<file path="src/rtl/game_pkg.sv">
// Shared types and constants for the tug-of-war match logic.
// Holds the match states, the score type and the seven-segment digit table.
package game_pkg;

    localparam int SCORE_W = 3;

    typedef logic [SCORE_W-1:0] score_t;

    typedef enum logic [1:0] {
        PLAY,
        PAUSE,
        OVER
    } match_state_t;

    // Active-low segment patterns {g,f,e,d,c,b,a} for the digits 0..7.
    localparam logic [6:0] SEG_DIGIT [8] = '{
        7'b1000000,
        7'b1111001,
        7'b0100100,
        7'b0110000,
        7'b0011001,
        7'b0010010,
        7'b0000010,
        7'b1111000
    };

endpackage

</file>
<file path="src/rtl/seg7_digit.sv">
// Combinational decoder from a 3-bit score to an active-low seven-segment pattern.
module seg7_digit
    import game_pkg::*;
(
    input  logic [2:0] digit,
    output logic [6:0] seg
);

    assign seg = SEG_DIGIT[digit];

endmodule

</file>
<file path="src/rtl/match_controller.sv">
// Match sequencer: scores round wins, pauses the playfield between rounds and
// declares the first player to reach WIN_SCORE as champion.
module match_controller
    import game_pkg::*;
#(
    parameter int WIN_SCORE    = 5,
    parameter int PAUSE_CYCLES = 4
) (
    input  logic       clk,
    input  logic       reset,
    input  logic       p_win,
    input  logic       c_win,
    output logic       round_rst,
    output logic       play_en,
    output logic [2:0] player_score,
    output logic [2:0] comp_score,
    output logic       match_over,
    output logic       champion,
    output logic [6:0] HEX0,
    output logic [6:0] HEX5
);

    localparam int CNT_W = (PAUSE_CYCLES > 1) ? $clog2(PAUSE_CYCLES) : 1;

    match_state_t     state;
    logic [CNT_W-1:0] pause_cnt;
    logic             p_win_q;
    logic             c_win_q;
    logic             p_rise;
    logic             c_rise;
    logic             p_final;
    logic             c_final;

    assign p_rise  = p_win & ~p_win_q;
    assign c_rise  = c_win & ~c_win_q;
    assign p_final = (player_score == score_t'(WIN_SCORE - 1));
    assign c_final = (comp_score == score_t'(WIN_SCORE - 1));

    // NOTE: every register here uses <= so all state updates see the values
    // from before this edge, regardless of statement order.
    always_ff @(posedge clk) begin
        if (reset) begin
            state        <= PLAY;
            pause_cnt    <= '0;
            p_win_q      <= 1'b0;
            c_win_q      <= 1'b0;
            player_score <= '0;
            comp_score   <= '0;
            round_rst    <= 1'b0;
            play_en      <= 1'b1;
            match_over   <= 1'b0;
            champion     <= 1'b0;
        end else begin
            // Edge-detect flops run in every state so a held level scores once.
            p_win_q <= p_win;
            c_win_q <= c_win;

            case (state)
                PLAY: begin
                    if (p_rise ^ c_rise) begin
                        if (p_rise) begin
                            player_score <= player_score + 1'b1;
                        end else begin
                            comp_score <= comp_score + 1'b1;
                        end
                        round_rst <= 1'b1;
                        play_en   <= 1'b0;
                        if ((p_rise && p_final) || (c_rise && c_final)) begin
                            state      <= OVER;
                            match_over <= 1'b1;
                            champion   <= c_rise;
                        end else begin
                            state     <= PAUSE;
                            pause_cnt <= CNT_W'(PAUSE_CYCLES - 1);
                        end
                    end
                end

                PAUSE: begin
                    if (pause_cnt == '0) begin
                        state     <= PLAY;
                        round_rst <= 1'b0;
                        play_en   <= 1'b1;
                    end else begin
                        pause_cnt <= pause_cnt - 1'b1;
                    end
                end

                OVER: begin
                    // Frozen until reset.
                end

                default: begin
                    state     <= PLAY;
                    round_rst <= 1'b0;
                    play_en   <= 1'b1;
                end
            endcase
        end
    end

    seg7_digit u_hex0 (
        .digit (player_score),
        .seg   (HEX0)
    );

    seg7_digit u_hex5 (
        .digit (comp_score),
        .seg   (HEX5)
    );

endmodule

</file>
<file path="config.mk">
export PLATFORM = asap7
export DESIGN_NAME = match_controller
export DESIGN_NICKNAME = d
export VERILOG_FILES = /design/src/rtl/game_pkg.sv /design/src/rtl/seg7_digit.sv /design/src/rtl/match_controller.sv
export SDC_FILE = /design/constraint.sdc
export NUM_CORES = 1
export LEC_CHECK = 0
export BUFFER_PORTS_ARGS = -buffer_cell BUFx2_ASAP7_75t_R
export CAP_MARGIN = 20
export CORE_MARGIN = 2
export CORE_UTILIZATION = 53
export CORNER = TC
export CTS_CLUSTER_DIAMETER = 25
export DETAILED_ROUTE_END_ITERATION = 8
export PLACE_DENSITY = 0.8
export SYNTH_ARGS = -nofsm -noshare
export SYNTH_HDL_FRONTEND = slang
export SYNTH_HIERARCHICAL = 1
export SYNTH_MINIMUM_KEEP_SIZE = 0
export SYNTH_SLANG_ARGS = --single-unit
</file>
<file path="constraint.sdc">
# times in ps, capacitances in fF
create_clock -name clk -period 279 [get_ports clk]
set_clock_uncertainty 15 [all_clocks]
set_input_delay 0 -clock clk [delete_from_list [all_inputs] [get_ports clk]]
set_output_delay 0 -clock clk [all_outputs]
set_load 1 [all_outputs]
</file>
==> results.md, run 1 <==
* Clock slew at reported path FFs at 28 ps
* CTS max path bufs at 2
* Ant. Diodes at 0
* M2 WL at 100 um
* Setup bufs post-CTS at 0
* Placement Rows at 18
* Die ar. at 83.61 sq um
* Port Buffer Count at 27
* CTS root buffer: BUFx2
* Pins Over Slew Limit at 0
* Area Overhead vs Synth at 27.23%
* Distinct cells, synth at 29
* Worst Path Arrival at about 220 ps
* Synth Instances at 114
* M3 routed WL at ~140 um
* Iteration-0 DRC Markers at 4
* Die X at 9.144 um
* Largest net degree at the start of global routing at 12
* Crit. End Element: output pin
* Area occupied by multi-input gates at between 8 and 9 sq um
* Critical path cell sequence: INVx3 > XOR2x1 > AO21x2 > BUFx2
* Adder-Cell Fraction of Synth Area at 0.01871
* Largest family of logic cells by synthesized area: simple AND/OR/NAND/NOR gates
* Layout cell share with drive strength beyond 1 at 0.4408
* Slowest cell delay on critical path at between 70 and 80 ps
* Cell area after layout at 17.85 sq um
* Die Ht at 9.144 um
* F_max at 4.181 GHz
* Global-route wire length before repair at 473 um
* CTS tree: done
* Vias in the first global route at 997
* Routability congestion estimate at about 0.51
* Worst Path Required at between 200 and 300 ps
* Hpwl dp at roughly 220 um
* Startpoint Class: flop
* Flops & latches, synth at 16
* Post-synthesis compound-gate area fraction at 0.1622
* Static leakage at 0.01684 uW
* Syn_nets at 118
* Number of primary I/O pins at 28
* Fin. Hold Viols at 0
* Via/cell ratio at 5.755
* CTS buffer count at 3
* Grt ovf at 0
* Post-cts hold buffer count at 10
* Most frequent cells in the layout: BUFx2, INVx1, DFFHQNx1, AND2x2, AND3x1
* Post-synthesis sequential area ratio at 0.3326
* Pwr Total at 162.5 uW
* CORE AREA at 24.67 sq um
* Final setup violating endpoints at 0
* First-pass DRT Iterations at 2
* Crit-path slowest cell: DFFHQNx1
* Avg Inst Size Synth at 0.1230 sq um
* Simple-Gate Fraction of Synth Area at 0.3035
* Slew headroom at 0.7421
* Xor and xnor area share after synthesis at 0.09875
* FF+latch area at 4.666 sq um
* Synthesized cell area at between 10 and 15 sq um
* Fill cell count at 151
* VDD IR max at 0.003237 V
* DP Area at 16.90 sq um
* RSZ-0062 raised after global routing: false
* Initial core utilization at 0.5686
* Crit Path Max Fanout at 8
* Post-cts sizing count at 0
* Cell area power density at slightly above 9000 nW/um^2
* Detail Route M4 WL at approximately 35 um
* Post-route ant nets at 0
* Final worst path period share at 0.8572
* Nets@finish at 158
* Final wirelength at 288 um
* WL/cell at roughly 1.5 um
* YS warnings at 34
* Max-cap viol count at 0
* Final Util at 0.7234
* # clock sinks at 16
* Total global-route track usage at 0.04218
* Status: finished, final reports clean
* Worst slew pin tran at 82.54 ps
* CP Class: reg2out
* Vias at approximately 1100
* Latest clock arrival within the worst-skew pair at 44 ps
* Min cycle time layout at about 240 ps
* Final hold slack at around 12 ps
* Setup TNS Final at 0 ps
* # H-tree levels at 1
* Worst hold path type: in2reg
* Most common cell after layout, fill and taps aside: BUFx2
* Residual DRC count at 0
-- logic make-up (layout without fill, tap and decap cells) --
kind of cell               Yosys count  after routing
and+or+nand+nor                     44             44
buffers and inverters               23             61
AOI/OAI and AO/OA                   21             21
DFF                                 16             16
xor gates and xnor gates             8              8
adders and majority gates            2              2
-- through the flow --
| step | setup slack [ps] | instances |
|---|---|---|
| final | 39.84 | 188 |
| after global routing | 31.82 | 188 |
| after CTS | 41.03 | 188 |
| after detailed placement | 47.33 | 175 |
| after global placement | 52.40 | 175 |
| after floorplan | 58.36 | 114 |
-- worst paths after layout --
path / startpoint / end / slack, ps / depth (start not counted)
min: reset / state[0]$_SDFFE_PP0P_ / 12 / 5
max: player_score[0]$_SDFFE_PP0P_ / HEX0[3] / 40 / 4
max reg2reg: state[0]$_SDFFE_PP0P_ / comp_score[2]$_SDFFE_PP0P_ / 45 / 4
min reg2reg: match_over$_SDFFE_PP0P_ / match_over$_SDFFE_PP0P_ / 40 / 1
-- registers in the layout (all words and copies together), names as in the netlist --
register      count
player_score      3
c_win_q           1
match_over        1
comp_score        3
state             2
pause_cnt         2
play_en           1
round_rst         1
champion          1
p_win_q           1
-- worst max-delay path, delay by kind of cell (launching register included) --
family	cells	cell delay, ps
flops	1	76
compound gates	1	28
xor+xnor	1	31
buf+inv	2	45
-- layout make-up --
| type | count | share of cell area |
|---|---|---|
| clock buffer | 3 | 0.01225 |
| inverter | 21 | 0.05801 |
| multi-input combinational | 75 | 0.4583 |
| sequential | 16 | 0.2614 |
| tap | 36 | 0.05882 |
| timing repair buffer | 37 | 0.1511 |
-- report_power, final --
group	switching (uW)	total (uW)	internal, uW
Sequential	5.73	80.6	74.8
Combinational	24.8	50.2	25.5
Clock	20.5	31.7	11.2
Total	51.0	163	112
-- cells in the mapped netlist --
| cell | number | area share |
|---|---|---|
| INVx1 | 17 | 0.053 |
| DFFHQNx1 | 16 | 0.33 |
| AND2x2 | 9 | 0.056 |
| AND3x1 | 9 | 0.056 |
| NAND2x1 | 8 | 0.050 |
| AO21x1 | 7 | 0.044 |
| AO21x2 | 4 | 0.029 |
| AOI21x1 | 4 | 0.033 |
| OR4x1 | 4 | 0.029 |
| XOR2x1 | 4 | 0.050 |
| AND4x1 | 3 | 0.022 |
| XNOR2x1 | 3 | 0.037 |
| AND2x4 | 2 | 0.021 |
| AO32x1 | 2 | 0.017 |
| BUFx2 | 2 | 0.010 |
| INVx3 | 2 | 0.010 |
| MAJx2 | 2 | 0.019 |
| NOR2x1 | 2 | 0.012 |
| OA21x2 | 2 | 0.015 |
| OR3x1 | 2 | 0.012 |
| OR5x1 | 2 | 0.017 |
| AO211x2 | 1 | 0.017 |
| INVx2 | 1 | 0.0042 |
| INVx4 | 1 | 0.0062 |
| NAND2x2 | 1 | 0.010 |
| NAND3x1 | 1 | 0.011 |
| OAI21x1 | 1 | 0.0083 |
| OR2x2 | 1 | 0.0062 |
| XNOR2x2 | 1 | 0.011 |
-- per-layer routing --
metal,share of wire,GRT usage,vias to the layer above
M4,0.12,0.02219,21
M6,0,0,0
M3,0.50,0.08458,67
M5,0.035,0.01195,0
M2,0.35,0.08560,551
M1,-,-,443
M7,0,0,-
No activity file was read; power rests on OpenSTA's default activity.
==> run 2, diff against run 1 <==
- clock period: 279 -> 260 ps (I/O delays scaled with it)
==> run 2 against run 1 <==
Combinational power increased by 8.4%. Cell count increased by 2.7%. Count of clock-buffer cells in the layout increased by 1. Largest cell class unchanged.
==> results.md, run 2 (same netlist as run 1, synthesis figures left out) <==
* Final wirelength at 274 um
* Most common cell after layout, fill and taps aside: BUFx2
* Status: finished, final reports clean
* Largest regs: comp_score: 3 flops, player_score: 3 flops
* Clock slew at reported path FFs at 30 ps
* Residual DRC count at 0
* WL/cell at 1.420 um
* Post-cts sizing count at 0
* # H-tree levels at 1
* Setup ws final at 11.31 ps
* Latest clock arrival within the worst-skew pair at 44 ps
* CTS tree: done
* Die ar. at 83.61 sq um
* Static leakage at 0.01773 uW
* CTS max path bufs at 2
* Iteration-0 DRC Markers at 55
* Most frequent cells in the layout: BUFx2, INVx1, DFFHQNx1, AND2x2, AND3x1
* Vias in the first global route at 1027
* Die Ht at between 9 and 10 um
* Min cycle time layout at roughly 250 ps
* F_max at 4.021 GHz
* Initial core utilization at 0.5686
* Layout cell share with drive strength beyond 1 at 0.4586
* Final Util at 0.7423
* Max-cap viol count at 0
* Post-route ant nets at 0
* Vias at 1094
* Slowest cell delay on critical path at just under 80 ps
* Cell area power density at 9996 nW/um^2
* GR Util M4 at 0.02314
* CP Class: reg2out
* CTS root buffer: BUFx2
* M3 Resource Use GR at 0.07640
* GR Util M2 at 0.08395
* RSZ-0062 raised after global routing: false
* DP Worst Slack at 31.07 ps
* CORE AREA at 24.67 sq um
* Global-route wire length before repair at ~460 um
* Placement Rows at 18
* Pins Over Slew Limit at 0
* Nets@finish at 162
* Number of primary I/O pins at 28
* Critical path cell sequence: INVx3 > BUFx3 > XOR2x1 > AO21x2 > BUFx2
* Startpoint Class: flop
* Via/cell ratio at 5.668
* Hpwl dp at 220.7 um
* Routability congestion estimate at 0.5117
* Crit Path Max Fanout at 7
* Port Buffer Count at 27
* Setup TNS Final at 0 ps
* Worst Path Required at ~250 ps
* Crit. End Element: output pin
* Final setup violating endpoints at 0
* Grt ovf at 0
* Worst slew pin tran at 79.74 ps
* Worst hold path type: in2reg
* Ant. Diodes at 0
* First-pass DRT Iterations at 5
* Worst Path Arrival at 234 ps
* VDD IR max at 0.005213 V
* Final worst path period share at 0.9565
* Total global-route track usage at 0.04064
* Slew headroom at 0.7508
* Area Overhead vs Synth at 30.56%
* # clock sinks at 16
* CTS buffer count at 3
* Crit-path slowest cell: DFFHQNx1
* Largest net degree at the start of global routing at 12
* Gr busiest metal: M2
* Fin. Hold Viols at 0
* Final hold slack at 11.39 ps
* Die X at 9.144 um
run 2: final timing paths:
kind,endpoint,from,slack [ps],depth (start not counted)
worst max-delay path,HEX0[3],player_score[0]$_SDFFE_PP0P_,11,5
worst min-delay path,p_win_q$_SDFF_PP0_,p_win,11,5
worst max register to register,comp_score[2]$_SDFFE_PP0P_,state[0]$_SDFFE_PP0P_,27,4
worst min register to register,match_over$_SDFFE_PP0P_,match_over$_SDFFE_PP0P_,37,1
run 2: layer usage:
layer	vias to the layer above	wire [um]	share of wire
M3	69	127	0.46
M4	15	32	0.12
M1	455	-	-
M6	0	0	0
M2	555	102	0.37
M5	0	12	0.044
M7	-	0	0
run 2: area by class of cell:
type	count	area, sq um
multi-input combinational	75	8.179
fill	146	6.357
inverter	21	1.035
clock buffer	4	0.3353
sequential	16	4.666
timing repair buffer	41	3.047
tap	36	1.050
run 2: critical path, delay by kind of cell, from the launching register on:
family / cells / cell delay (ps)
XOR/XNOR: 1 / 28
buffers and inverters: 3 / 58
AO/OA/AOI/OAI: 1 / 25
flip-flops: 1 / 77
run 2: timing repair:
action,4_1_cts,5_1_grt
setup buffers,0,0
hold endpoints to repair,8,0
hold buffers,10,0
run 2: report_power, final:
| part | internal (uW) | switching [uW] |
|---|---|---|
| registers | 80.3 | 6.04 |
| clock network | 18.9 | 23.4 |
| logic | 27.9 | 26.5 |
| total | 127 | 56.0 |
run 2: per-stage QoR:
stage / power, uW / instance area, sq um / instances
global placement: 140.5 / 17.25 / 179
finish: 183.0 / 18.31 / 193
detailed placement: 141.2 / 17.25 / 179
CTS: 184.0 / 18.31 / 193
global route: 189.2 / 18.31 / 193
floorplan: 128.1 / 14.03 / 114
==> run 3, diff against run 2 <==
- SETUP_SLACK_MARGIN: default -> 15.0
==> run 3 against run 2 <==
Sequential share of layout area decreased by 0.12 points. Register-to-register slack about the same. Global-route usage grew 0.057 points. Worst hold slack lost 0.11 ps. Power is 0.35% higher. Clock power hardly changed. Setup slack better by 14 ps. Sequential power is essentially flat. Critical path depth is the same. Die area did not move. Count of clock-buffer cells in the layout unchanged. Largest cell class unchanged. Core utilization increased by 0.35 points. Largest power group unchanged.
==> results.md, run 3 (same netlist as run 1, synthesis figures left out) <==
* Worst hold path type: in2reg
* Crit Path Max Fanout at 7
* Startpoint Class: flop
* Critical path cell sequence: INVx3 > BUFx3 > XOR2x1 > AO21x2 > BUFx2
* Most common cell after layout, fill and taps aside: BUFx2
* Largest regs: comp_score: 3 flops, player_score: 3 flops
* Post-cts sizing count at 0
* Total global-route track usage at 0.04121
* Internal power at 127.5 uW
* Area Overhead vs Synth at 31.18%
* Worst reg2reg path startpoint: state[0]$_SDFFE_PP0P_
* Initial core utilization at 0.5686
* Flop2flop setup slack at between 20 and 30 ps
* WL/cell at ~1.4 um
* # H-tree levels at 1
* Combinational share of power at 0.302
* Clock slew at reported path FFs at 30 ps
* Slew headroom at 0.7537
* Slowest cell delay on critical path at 66 ps
* Final setup violating endpoints at 0
* # clock sinks at 16
* Grt ovf at 0
* Worst Path Required at 245 ps
* Via/cell ratio at 5.665
* Fill cell count at 142
* Nets@finish at 163
* Fin. Hold Viols at 0
* Final worst path period share at 0.9032
* RSZ-0062 raised after global routing: false
* Global-route wire length before repair at 465 um
* CTS root buffer: BUFx2
* Final wirelength at 277 um
* Latest clock arrival within the worst-skew pair at 44 ps
* Worst slew pin tran at 78.81 ps
* Placement Rows at 18
* First-pass DRT Iterations at 3
* Share of power burned in the clock network at 0.230
* CTS max path bufs at 2
* F_max at 4.258 GHz
* Layout cell share with drive strength beyond 1 at 0.4620
* Pins Over Slew Limit at 0
* Post-route ant nets at 0
* Port Buffer Count at 27
* CP Buf/Inv Count at 3
* FF-to-FF path depth at 4
* Residual DRC count at 0
* Max-cap viol count at 0
* Worst min-delay path endpoint: p_win_q$_SDFF_PP0_
* Min cycle time layout at about 230 ps
* VDD IR max at around 0.0052 V
* Setup TNS Final at 0 ps
* Delay-heaviest family, CP: flip-flops
* Crit-path slowest cell: DFFHQNx1
* Hpwl dp at 220.7 um
* Worst hold stages at 5
* CP Class: reg2out
* Largest net degree at the start of global routing at 12
* Iteration-0 DRC Markers at 34
* R2R Path End: comp_score[2]$_SDFFE_PP0P_
* Worst Path Arrival at 220 ps
* Vias in the first global route at roughly 1000
* Crit. End Element: output pin
* Final hold slack at 11.29 ps
* Die ar. at 83.61 sq um
* Static leakage at 0.01789 uW
* CORE AREA at between 20 and 25 sq um
* Status: finished, final reports clean
* Sequential Power Share at 0.468
* Routability congestion estimate at between 0.5 and 0.6
* CTS tree: done
* Switching share of power at 0.3058
* Number of primary I/O pins at 28
* CTS buffer count at 3
* Min-delay src: p_win
* Most frequent cells in the layout: BUFx2, INVx1, DFFHQNx1, AND2x2, AND3x1
* Die X at 9.144 um
* Ant. Diodes at 0
* Cell area power density at 9983 nW/um^2
* Net Sw Power at 56.17 uW
* Vias at ~1100
* Die Ht at 9.144 um
[run 3: changes by cell type in the layout (fill, tap and decap cells not counted), sizes merged]
cell | previous run | this run
BUF | 45 | 46
[run 3: per-stage QoR]
stage          instance area (sq um)  setup WS [ps]  total power [uW]  std cells    util
2_1_floorplan                  14.03          39.36             128.1        114       -
3_3_place_gp                   17.25          36.42             140.5        179  0.6992
3_5_place_dp                   17.25          31.07             141.2        179  0.6992
4_1_cts                        18.40          25.20             184.6        194  0.7459
5_1_grt                        18.40          18.00             189.9        194  0.7459
6_report                       18.40          25.17             183.7        194  0.7459
[run 3: layout make-up]
cell class / instances / area [sq um] / share of cell area
flip-flops and latches: 16 / 4.666 / 0.2536
repair buffers: 42 / 3.135 / 0.1704
multi-input cells: 75 / 8.179 / 0.4445
inverters: 21 / 1.035 / 0.05626
well taps: 36 / 1.050 / 0.05705
clock buffers: 4 / 0.3353 / 0.01823
[run 3: metal layers]
layer  vias to the layer above  GRT usage  wire, um
M7                           -          0         0
M6                           0          0         0
M5                           0    0.01482        11
M4                          13    0.02314        33
M3                          69    0.07925       131
M2                         560    0.08354       100
M1                         457          -         -
[run 3: timing repair]
action	4_1_cts	5_1_grt
setup buffers	1	0
endpoints found under the setup margin	1	0
hold buffers	10	0
endpoints found under the hold margin	8	0
[run 3: worst max-delay path by stage]
stage | end | slack [ps] | start | cells past startpoint
6_report | HEX0[3] | 25 | player_score[0]$_SDFFE_PP0P_ | 5
5_1_grt | HEX0[3] | 18 | player_score[0]$_SDFFE_PP0P_ | 5
3_5_place_dp | comp_score[2]$_SDFFE_PP0P_ | 31 | state[0]$_SDFFE_PP0P_ | 4
3_3_place_gp | comp_score[2]$_SDFFE_PP0P_ | 36 | state[0]$_SDFFE_PP0P_ | 4
4_1_cts | HEX0[3] | 25 | player_score[0]$_SDFFE_PP0P_ | 5
2_1_floorplan | player_score[2]$_SDFFE_PP0P_ | 39 | state[1]$_SDFFE_PP0P_ | 4
[run 3: worst reg2reg max path, stage by stage (launching register included)]
cell,delay (ps)
DFFHQNx1,79
NAND2x2,29
OR5x1,60
XNOR2x1,18
AND2x4,21
[run 3: power by group through the flow]
stage / Sequential [uW] / Combinational [uW] / Clock [uW]
finish: 86.0 / 55.4 / 42.3
global route: 86.3 / 58.3 / 45.3
CTS: 85.9 / 55.8 / 42.8
floorplan: 88.9 / 39.2 / 0
detailed placement: 89.4 / 51.7 / 0
global placement: 89.2 / 51.3 / 0
